[src/rtl/uart_tx_param_if.sv]
// Write-side bundle of the parametrised UART transmitter: producer data/strobe
// towards the FIFO and the FIFO status flags back to the producer.
interface uart_tx_param_if #(
    parameter int DATA_BITS = 8
);
    logic [DATA_BITS-1:0] data_i;
    logic                 wr_en_i;
    logic                 full_o;
    logic                 empty_o;
    logic                 overflow_o;

    modport master (
        output data_i,
        output wr_en_i,
        input  full_o,
        input  empty_o,
        input  overflow_o
    );

    modport slave (
        input  data_i,
        input  wr_en_i,
        output full_o,
        output empty_o,
        output overflow_o
    );
endinterface

[src/rtl/uart_tx_param.sv]
// Parametrised transmit-only UART: write FIFO, integrated baud divider and a
// START/DATA/PARITY/STOP framing FSM driving a registered serial line.
module uart_tx_param #(
    parameter int CLK_FREQ       = 100_000_000,
    parameter int BAUD           = 115_200,
    parameter int DATA_BITS      = 8,
    parameter int PARITY         = 0,
    parameter int STOP_BITS      = 1,
    parameter int FIFO_SIZE_POW2 = 3
) (
    input  logic           clk,
    input  logic           rst,
    uart_tx_param_if.slave bus,
    output logic           busy_o,
    output logic           tx_o
);
    localparam int DIV   = (CLK_FREQ + BAUD / 2) / BAUD;
    localparam int DEPTH = 2 ** FIFO_SIZE_POW2;
    localparam int CW    = (DIV > 1) ? $clog2(DIV) : 1;
    localparam int PW    = (FIFO_SIZE_POW2 > 0) ? FIFO_SIZE_POW2 : 1;
    localparam logic [3:0]    LAST_BIT  = 4'(DATA_BITS - 1);
    localparam logic          LAST_STOP = 1'(STOP_BITS - 1);
    localparam logic [CW-1:0] LAST_CNT  = CW'(DIV - 1);

    if (DIV < 2) begin : g_bad_div
        $error("uart_tx_param: CLK_FREQ/BAUD must round to at least 2");
    end
    if (DATA_BITS < 5 || DATA_BITS > 9) begin : g_bad_data
        $error("uart_tx_param: DATA_BITS must be 5..9");
    end
    if (PARITY < 0 || PARITY > 2) begin : g_bad_parity
        $error("uart_tx_param: PARITY must be 0, 1 or 2");
    end
    if (STOP_BITS < 1 || STOP_BITS > 2) begin : g_bad_stop
        $error("uart_tx_param: STOP_BITS must be 1 or 2");
    end
    if (FIFO_SIZE_POW2 < 1) begin : g_bad_fifo
        $error("uart_tx_param: FIFO_SIZE_POW2 must be at least 1");
    end

    typedef enum logic [2:0] {
        ST_IDLE, ST_START, ST_DATA, ST_PARITY, ST_STOP
    } state_t;

    // Even parity is the XOR of the data bits; odd parity is its complement.
    function automatic logic frame_parity(input logic [DATA_BITS-1:0] d);
        return (PARITY == 2) ? ~(^d) : (^d);
    endfunction

    logic [DATA_BITS-1:0] mem_r [DEPTH];
    logic [PW-1:0]        wr_ptr_r, rd_ptr_r;
    logic [PW:0]          count_r, count_next_s;
    logic                 full_r, empty_r, overflow_r;
    logic                 push_s, pop_s;
    logic [DATA_BITS-1:0] fifo_head_s;

    state_t               state_r, state_next_s;
    logic [CW-1:0]        baud_cnt_r;
    logic                 bit_done_s;
    logic [DATA_BITS-1:0] shift_r, shift_next_s;
    logic [3:0]           bit_idx_r, bit_idx_next_s;
    logic                 stop_idx_r, stop_idx_next_s;
    logic                 parity_r, parity_next_s;
    logic                 tx_r, tx_next_s;
    logic                 busy_r;

    assign push_s       = bus.wr_en_i && !full_r;
    assign count_next_s = count_r + (PW+1)'(push_s) - (PW+1)'(pop_s);
    assign fifo_head_s  = mem_r[rd_ptr_r];
    assign bit_done_s   = (state_r != ST_IDLE) && (baud_cnt_r == LAST_CNT);

    // FIFO storage; contents need no reset because the pointers gate every read.
    always_ff @(posedge clk) begin
        if (push_s) begin
            mem_r[wr_ptr_r] <= bus.data_i;
        end
    end

    // FIFO pointers, occupancy and registered status flags.
    always_ff @(posedge clk) begin
        if (rst) begin
            wr_ptr_r   <= '0;
            rd_ptr_r   <= '0;
            count_r    <= '0;
            full_r     <= 1'b0;
            empty_r    <= 1'b1;
            overflow_r <= 1'b0;
        end else begin
            if (push_s) begin
                wr_ptr_r <= wr_ptr_r + PW'(1);
            end
            if (pop_s) begin
                rd_ptr_r <= rd_ptr_r + PW'(1);
            end
            count_r    <= count_next_s;
            full_r     <= (count_next_s == (PW+1)'(DEPTH));
            empty_r    <= (count_next_s == '0);
            // A write against a full FIFO is dropped even if a pop frees a slot now.
            overflow_r <= bus.wr_en_i && full_r;
        end
    end

    // Baud divider: free-runs 0..DIV-1 while a frame is on the line.
    always_ff @(posedge clk) begin
        if (rst) begin
            baud_cnt_r <= '0;
        end else if (state_r == ST_IDLE || bit_done_s) begin
            baud_cnt_r <= '0;
        end else begin
            baud_cnt_r <= baud_cnt_r + CW'(1);
        end
    end

    // Framing FSM next-state, FIFO pop and datapath loads.
    always_comb begin
        state_next_s    = state_r;
        shift_next_s    = shift_r;
        bit_idx_next_s  = bit_idx_r;
        stop_idx_next_s = stop_idx_r;
        parity_next_s   = parity_r;
        pop_s           = 1'b0;
        case (state_r)
            ST_IDLE: begin
                if (!empty_r) begin
                    pop_s         = 1'b1;
                    shift_next_s  = fifo_head_s;
                    parity_next_s = frame_parity(fifo_head_s);
                    state_next_s  = ST_START;
                end else begin
                    state_next_s = ST_IDLE;
                end
            end
            ST_START: begin
                if (bit_done_s) begin
                    state_next_s   = ST_DATA;
                    bit_idx_next_s = 4'd0;
                end else begin
                    state_next_s = ST_START;
                end
            end
            ST_DATA: begin
                if (bit_done_s) begin
                    shift_next_s = shift_r >> 1;
                    if (bit_idx_r == LAST_BIT) begin
                        stop_idx_next_s = 1'b0;
                        state_next_s    = (PARITY != 0) ? ST_PARITY : ST_STOP;
                    end else begin
                        bit_idx_next_s = bit_idx_r + 4'd1;
                    end
                end else begin
                    state_next_s = ST_DATA;
                end
            end
            ST_PARITY: begin
                if (bit_done_s) begin
                    stop_idx_next_s = 1'b0;
                    state_next_s    = ST_STOP;
                end else begin
                    state_next_s = ST_PARITY;
                end
            end
            ST_STOP: begin
                if (bit_done_s) begin
                    if (stop_idx_r == LAST_STOP) begin
                        // Chain straight into the next start bit when more data waits.
                        if (!empty_r) begin
                            pop_s         = 1'b1;
                            shift_next_s  = fifo_head_s;
                            parity_next_s = frame_parity(fifo_head_s);
                            state_next_s  = ST_START;
                        end else begin
                            state_next_s = ST_IDLE;
                        end
                    end else begin
                        stop_idx_next_s = 1'b1;
                    end
                end else begin
                    state_next_s = ST_STOP;
                end
            end
            default: begin
                state_next_s = ST_IDLE;
            end
        endcase
    end

    // Line level for the state being entered, so tx_o is a pure flop output.
    always_comb begin
        tx_next_s = 1'b1;
        case (state_next_s)
            ST_START:  tx_next_s = 1'b0;
            ST_DATA:   tx_next_s = shift_next_s[0];
            ST_PARITY: tx_next_s = parity_next_s;
            ST_IDLE:   tx_next_s = 1'b1;
            ST_STOP:   tx_next_s = 1'b1;
            default:   tx_next_s = 1'b1;
        endcase
    end

    // FSM state, datapath and output registers.
    always_ff @(posedge clk) begin
        if (rst) begin
            state_r    <= ST_IDLE;
            shift_r    <= '0;
            bit_idx_r  <= 4'd0;
            stop_idx_r <= 1'b0;
            parity_r   <= 1'b0;
            tx_r       <= 1'b1;
            busy_r     <= 1'b0;
        end else begin
            state_r    <= state_next_s;
            shift_r    <= shift_next_s;
            bit_idx_r  <= bit_idx_next_s;
            stop_idx_r <= stop_idx_next_s;
            parity_r   <= parity_next_s;
            tx_r       <= tx_next_s;
            busy_r     <= (state_next_s != ST_IDLE);
        end
    end

    assign tx_o           = tx_r;
    assign busy_o         = busy_r;
    assign bus.full_o     = full_r;
    assign bus.empty_o    = empty_r;
    assign bus.overflow_o = overflow_r;
endmodule
[src/flat_wrapper.sv]
// flat-port wrapper written by rule: the top's interface ports become plain ports
module uart_tx_param_flat 
#(
    parameter int CLK_FREQ       = 100_000_000,
    parameter int BAUD           = 115_200,
    parameter int DATA_BITS      = 8,
    parameter int PARITY         = 0,
    parameter int STOP_BITS      = 1,
    parameter int FIFO_SIZE_POW2 = 3
)
  (clk, rst, busy_o, tx_o, bus_data_i, bus_wr_en_i, bus_full_o, bus_empty_o, bus_overflow_o);
  uart_tx_param_if #(.DATA_BITS(DATA_BITS)) bus_i ();
  input  logic clk;
  input  logic rst;
  output logic busy_o;
  output logic tx_o;
  input wire logic [$bits(bus_i.data_i)-1:0] bus_data_i;
  input wire logic [$bits(bus_i.wr_en_i)-1:0] bus_wr_en_i;
  output wire logic [$bits(bus_i.full_o)-1:0] bus_full_o;
  output wire logic [$bits(bus_i.empty_o)-1:0] bus_empty_o;
  output wire logic [$bits(bus_i.overflow_o)-1:0] bus_overflow_o;
  assign bus_i.data_i = bus_data_i;
  assign bus_i.wr_en_i = bus_wr_en_i;
  assign bus_full_o = bus_i.full_o;
  assign bus_empty_o = bus_i.empty_o;
  assign bus_overflow_o = bus_i.overflow_o;
  uart_tx_param #(.CLK_FREQ(CLK_FREQ), .BAUD(BAUD), .DATA_BITS(DATA_BITS), .PARITY(PARITY), .STOP_BITS(STOP_BITS), .FIFO_SIZE_POW2(FIFO_SIZE_POW2)) u_core (.clk(clk), .rst(rst), .bus(bus_i), .busy_o(busy_o), .tx_o(tx_o));
endmodule
[config.mk]
export PLATFORM = ihp-sg13g2
export DESIGN_NAME = uart_tx_param_flat
export DESIGN_NICKNAME = d
export VERILOG_FILES = /design/src/rtl/uart_tx_param_if.sv /design/src/rtl/uart_tx_param.sv /design/src/flat_wrapper.sv
export SDC_FILE = /design/constraint.sdc
export NUM_CORES = 1
export LEC_CHECK = 0
export BUFFER_PORTS_ARGS = -buffer_cell sg13g2_buf_2
export CAP_MARGIN = 5
export CORE_ASPECT_RATIO = 1.75
export CORE_MARGIN = 24
export CORE_UTILIZATION = 60
export CTS_CLUSTER_SIZE = 8
export DETAILED_ROUTE_END_ITERATION = 10
export GPL_TIMING_DRIVEN = 1
export PLACE_DENSITY = 0.78
export SLEW_MARGIN = 20
export SYNTH_ARGS = -nofsm -noshare
export SYNTH_HDL_FRONTEND = slang
export SYNTH_SLANG_ARGS = --single-unit
[constraint.sdc]
create_clock -name clk -period 2 [get_ports clk]
set_clock_uncertainty 0.05 [all_clocks]
set_input_delay 0.1 -clock clk [delete_from_list [all_inputs] [get_ports clk]]
set_output_delay 0.1 -clock clk [all_outputs]
set_load 0.02 [all_outputs]
==> metrics.txt <==
num tapcells 0; sequence of cells on the critical path buf_1, mux4_1, mux2_1, xnor2_1, xnor2_1, xnor2_1, a21oi_1; CP max stage delay 0.33 ns; WL/cell 25.5 um; Buf+Inv Stages, Crit Path 1; grt ovf 0; Residual DRC 0; gr usage total around 6.7%; final worst-path cycle share between 80% and 90%; die extent in y 213 um; wire length of the first global-routing pass 22500 um; Vias/cell 5.79; max frequency 0.619 GHz; slew margin rel. 84.5%; DR pass1 iterations 5; Yosys reg bits 108; Area Overhead vs Synth 17.4%; Starting Density 61.1%; hold_ws 0.0201 ns; Ant. Diodes 0; root buffer cell buf_8; Worst Hold Depth 3; Least-Margin Pin Slew 0.389 ns; DRT iter0 DRCs 215; ratio of cells with drive above 1 in the final layout 7.80%; Post-DP HPWL 10200 um; clock sink count roughly 110; worst r2r path cells 7; Hold Path Class in -> reg; H-tree levels 4; Placeable Area 15400 um2; CP Max Fanout 8; status finished with violations; port bufs 15; Primary FF master, synth dfrbpq_1; minimum clock period between 1.5 and 2 ns; largest net degree at the start of global routing 17; Post-DRT Antenna Nets 0; Crit Path Category reg -> reg; gp weighted congestion 0.451; max-fanout violation count 1; Die Wd 143 um; Hold Violations, Final 0; I/O pin count 16; Max Cap Viol 0; hold_buf cts 9; Synth Area per Inst 22.7 um2; maximum root-to-sink buffer count 2; failing checks max-fanout violations; Die ar. 30400 um2; Setup Fix Bufs, Post-CTS 0; Sum Neg Setup Slack 0 ns; Final Setup Violations 0; TritonCTS Buffers 17; Static Leak about 0.34 uW; power density over cell area ~650 nW/um2; post_cts resized 0; Critical-path top delay cell mux4_1; vias in the first global route 3353; Peak VDD IR 9.32 mV; Routed WL 14000 um; post-synthesis sequential area ratio 56.3%; CP dominant cell by count xnor2_1; Worst setup SP type flop; CP Data Required Time 2.12 ns; r2r setup slk 0.38 ns; initial antenna violation count 0; CP Capture Type flop; CP top delay family multiplexers; final net count 560; CTS tree done; worst skew pair latency about 0.3 ns; Distinct cells, synth 37; CP arrival 1.74 ns; Synth warnings 1; clock-pin slew on the worst setup and hold paths 0.03 ns; Hold EP u_core.bus.empty_o; Mapped Area around 9400 um2; worst r2r dst u_core.parity_r; RSZ-0062 raised after global routing no; cells after synthesis 414; fin. max-slew vios 0; routed via count 3188; # rows 43; Hold Startpoint rst
[cell type report]
cell class                      count  area (um2)
Timing Repair Buffer               50         475
Clock inverter                      4        21.8
Tie cell                          108         784
Clock buffer                       17         749
Fill cell                         661        4350
Multi-Input combinational cell    259        3670
Inverter                            5        27.2
Sequential cell                   108        5290
[metrics by stage]
stage                     instances  cell area (um2)  total power (uW)  setup WS (ns)  utilization [%]
after global placement          521            10100              5290          0.455             65.7
after CTS                       551            11000              7180          0.380             71.7
after global routing            551            11000              7400          0.247             71.7
final                           551            11000              7150          0.384             71.7
after detailed placement        521            10100              5360          0.386             65.7
after floorplan                 521            10200              5080          0.656                -
[state kept, by name (all words and copies together), names as in the netlist, named ones only]
name                   cells
u_core.baud_cnt_r         10
u_core.bit_idx_r           4
u_core.bus.empty_o         1
u_core.bus.full_o          1
u_core.bus.overflow_o      1
u_core.busy_o              1
u_core.count_r             4
u_core.mem_r              64
u_core.parity_r            1
u_core.rd_ptr_r            3
u_core.shift_r             8
u_core.state_r             3
u_core.tx_o                1
u_core.wr_ptr_r            3
[worst max path at each step]
| stage | startpoint | to | depth (start not counted) |
|---|---|---|---|
| final | flop | u_core.parity_r | 7 |
| after global routing | u_core.baud_cnt_r[0] | u_core.bus.full_o | 7 |
| after CTS | flop | u_core.parity_r | 7 |
| after detailed placement | u_core.baud_cnt_r[0] | u_core.bus.full_o | 8 |
| after global placement | flop | u_core.parity_r | 8 |
| after floorplan | u_core.baud_cnt_r[0] | u_core.bus.full_o | 8 |
[worst register-to-register path, stage by stage, from the launching register on]
cell,delay (ns)
dfrbpq_1,0.18
buf_1,0.32
mux4_1,0.33
mux2_1,0.16
xnor2_1,0.13
xnor2_1,0.13
xnor2_1,0.12
a21oi_1,0.08
[cell families (layout without fill, tap and decap cells)]
kind of cell | count (synthesis) | after routing | share of synthesized area [%]
flip-flops | 108 | 108 | 56.3
buffers and inverters | 46 | 76 | 4.44
XOR/XNOR | 28 | 28 | 4.33
other | 1 | 108 | 0.0773
AND/OR/NAND/NOR | 102 | 102 | 9.95
multiplexers | 89 | 89 | 20.6
AO/OA/AOI/OAI | 40 | 40 | 4.23
[synth_stat cells (3+ instances only)]
cell	count	area [um2]
and3_1	3	38.1
nand4_1	3	32.7
inv_1	5	27.2
buf_4	7	102
mux4_1	16	610
dfrbpq_1	108	5290
a22oi_1	9	97.6
nor3_1	6	54.4
nand3b_1	3	38.1
buf_1	27	196
buf_2	5	45.4
nor3_2	3	49.0
o21ai_1	11	99.8
nor4_1	3	32.7
xnor2_1	19	276
nand3_1	9	81.6
nor2_1	34	247
a21oi_1	16	145
nand2_1	17	123
nand2b_1	8	72.6
xor2_1	9	131
mux2_1	72	1310
[power by group]
group | internal (uW) | total [uW] | switching (uW)
Combinational | 848 | 1450 | 605
Sequential | 3660 | 3890 | 228
Clock | 1200 | 1810 | 605
Total | 5710 | 7150 | 1440
[layer usage]
layer / wire, um / global-route usage (%) / vias to the layer above
Metal1: - / - / 1718
Metal2: 8690 / 19.3 / 1428
Metal3: 5090 / 8.77 / 40
Metal4: 241 / 0.0908 / 2
Metal5: 1 / 0 / -
[cell usage in the layout (no fill, tap or decap), types with 6 or more instances in the layout]
cell and n:
dlygate4sd3_1 9, xor2_1 9, buf_1 24, tiehi 108, inv_1 9, mux4_1 16, a21oi_1 16, nor3_1 6
dfrbpq_1 108, mux2_1 72, xnor2_1 19, o21ai_1 11, a22oi_1 9, buf_16 16, buf_2 17, nor2_1 34
nand3_1 9, nand2_1 17, nand2b_1 8
Note: power is estimated with default switching activity, not from simulation.
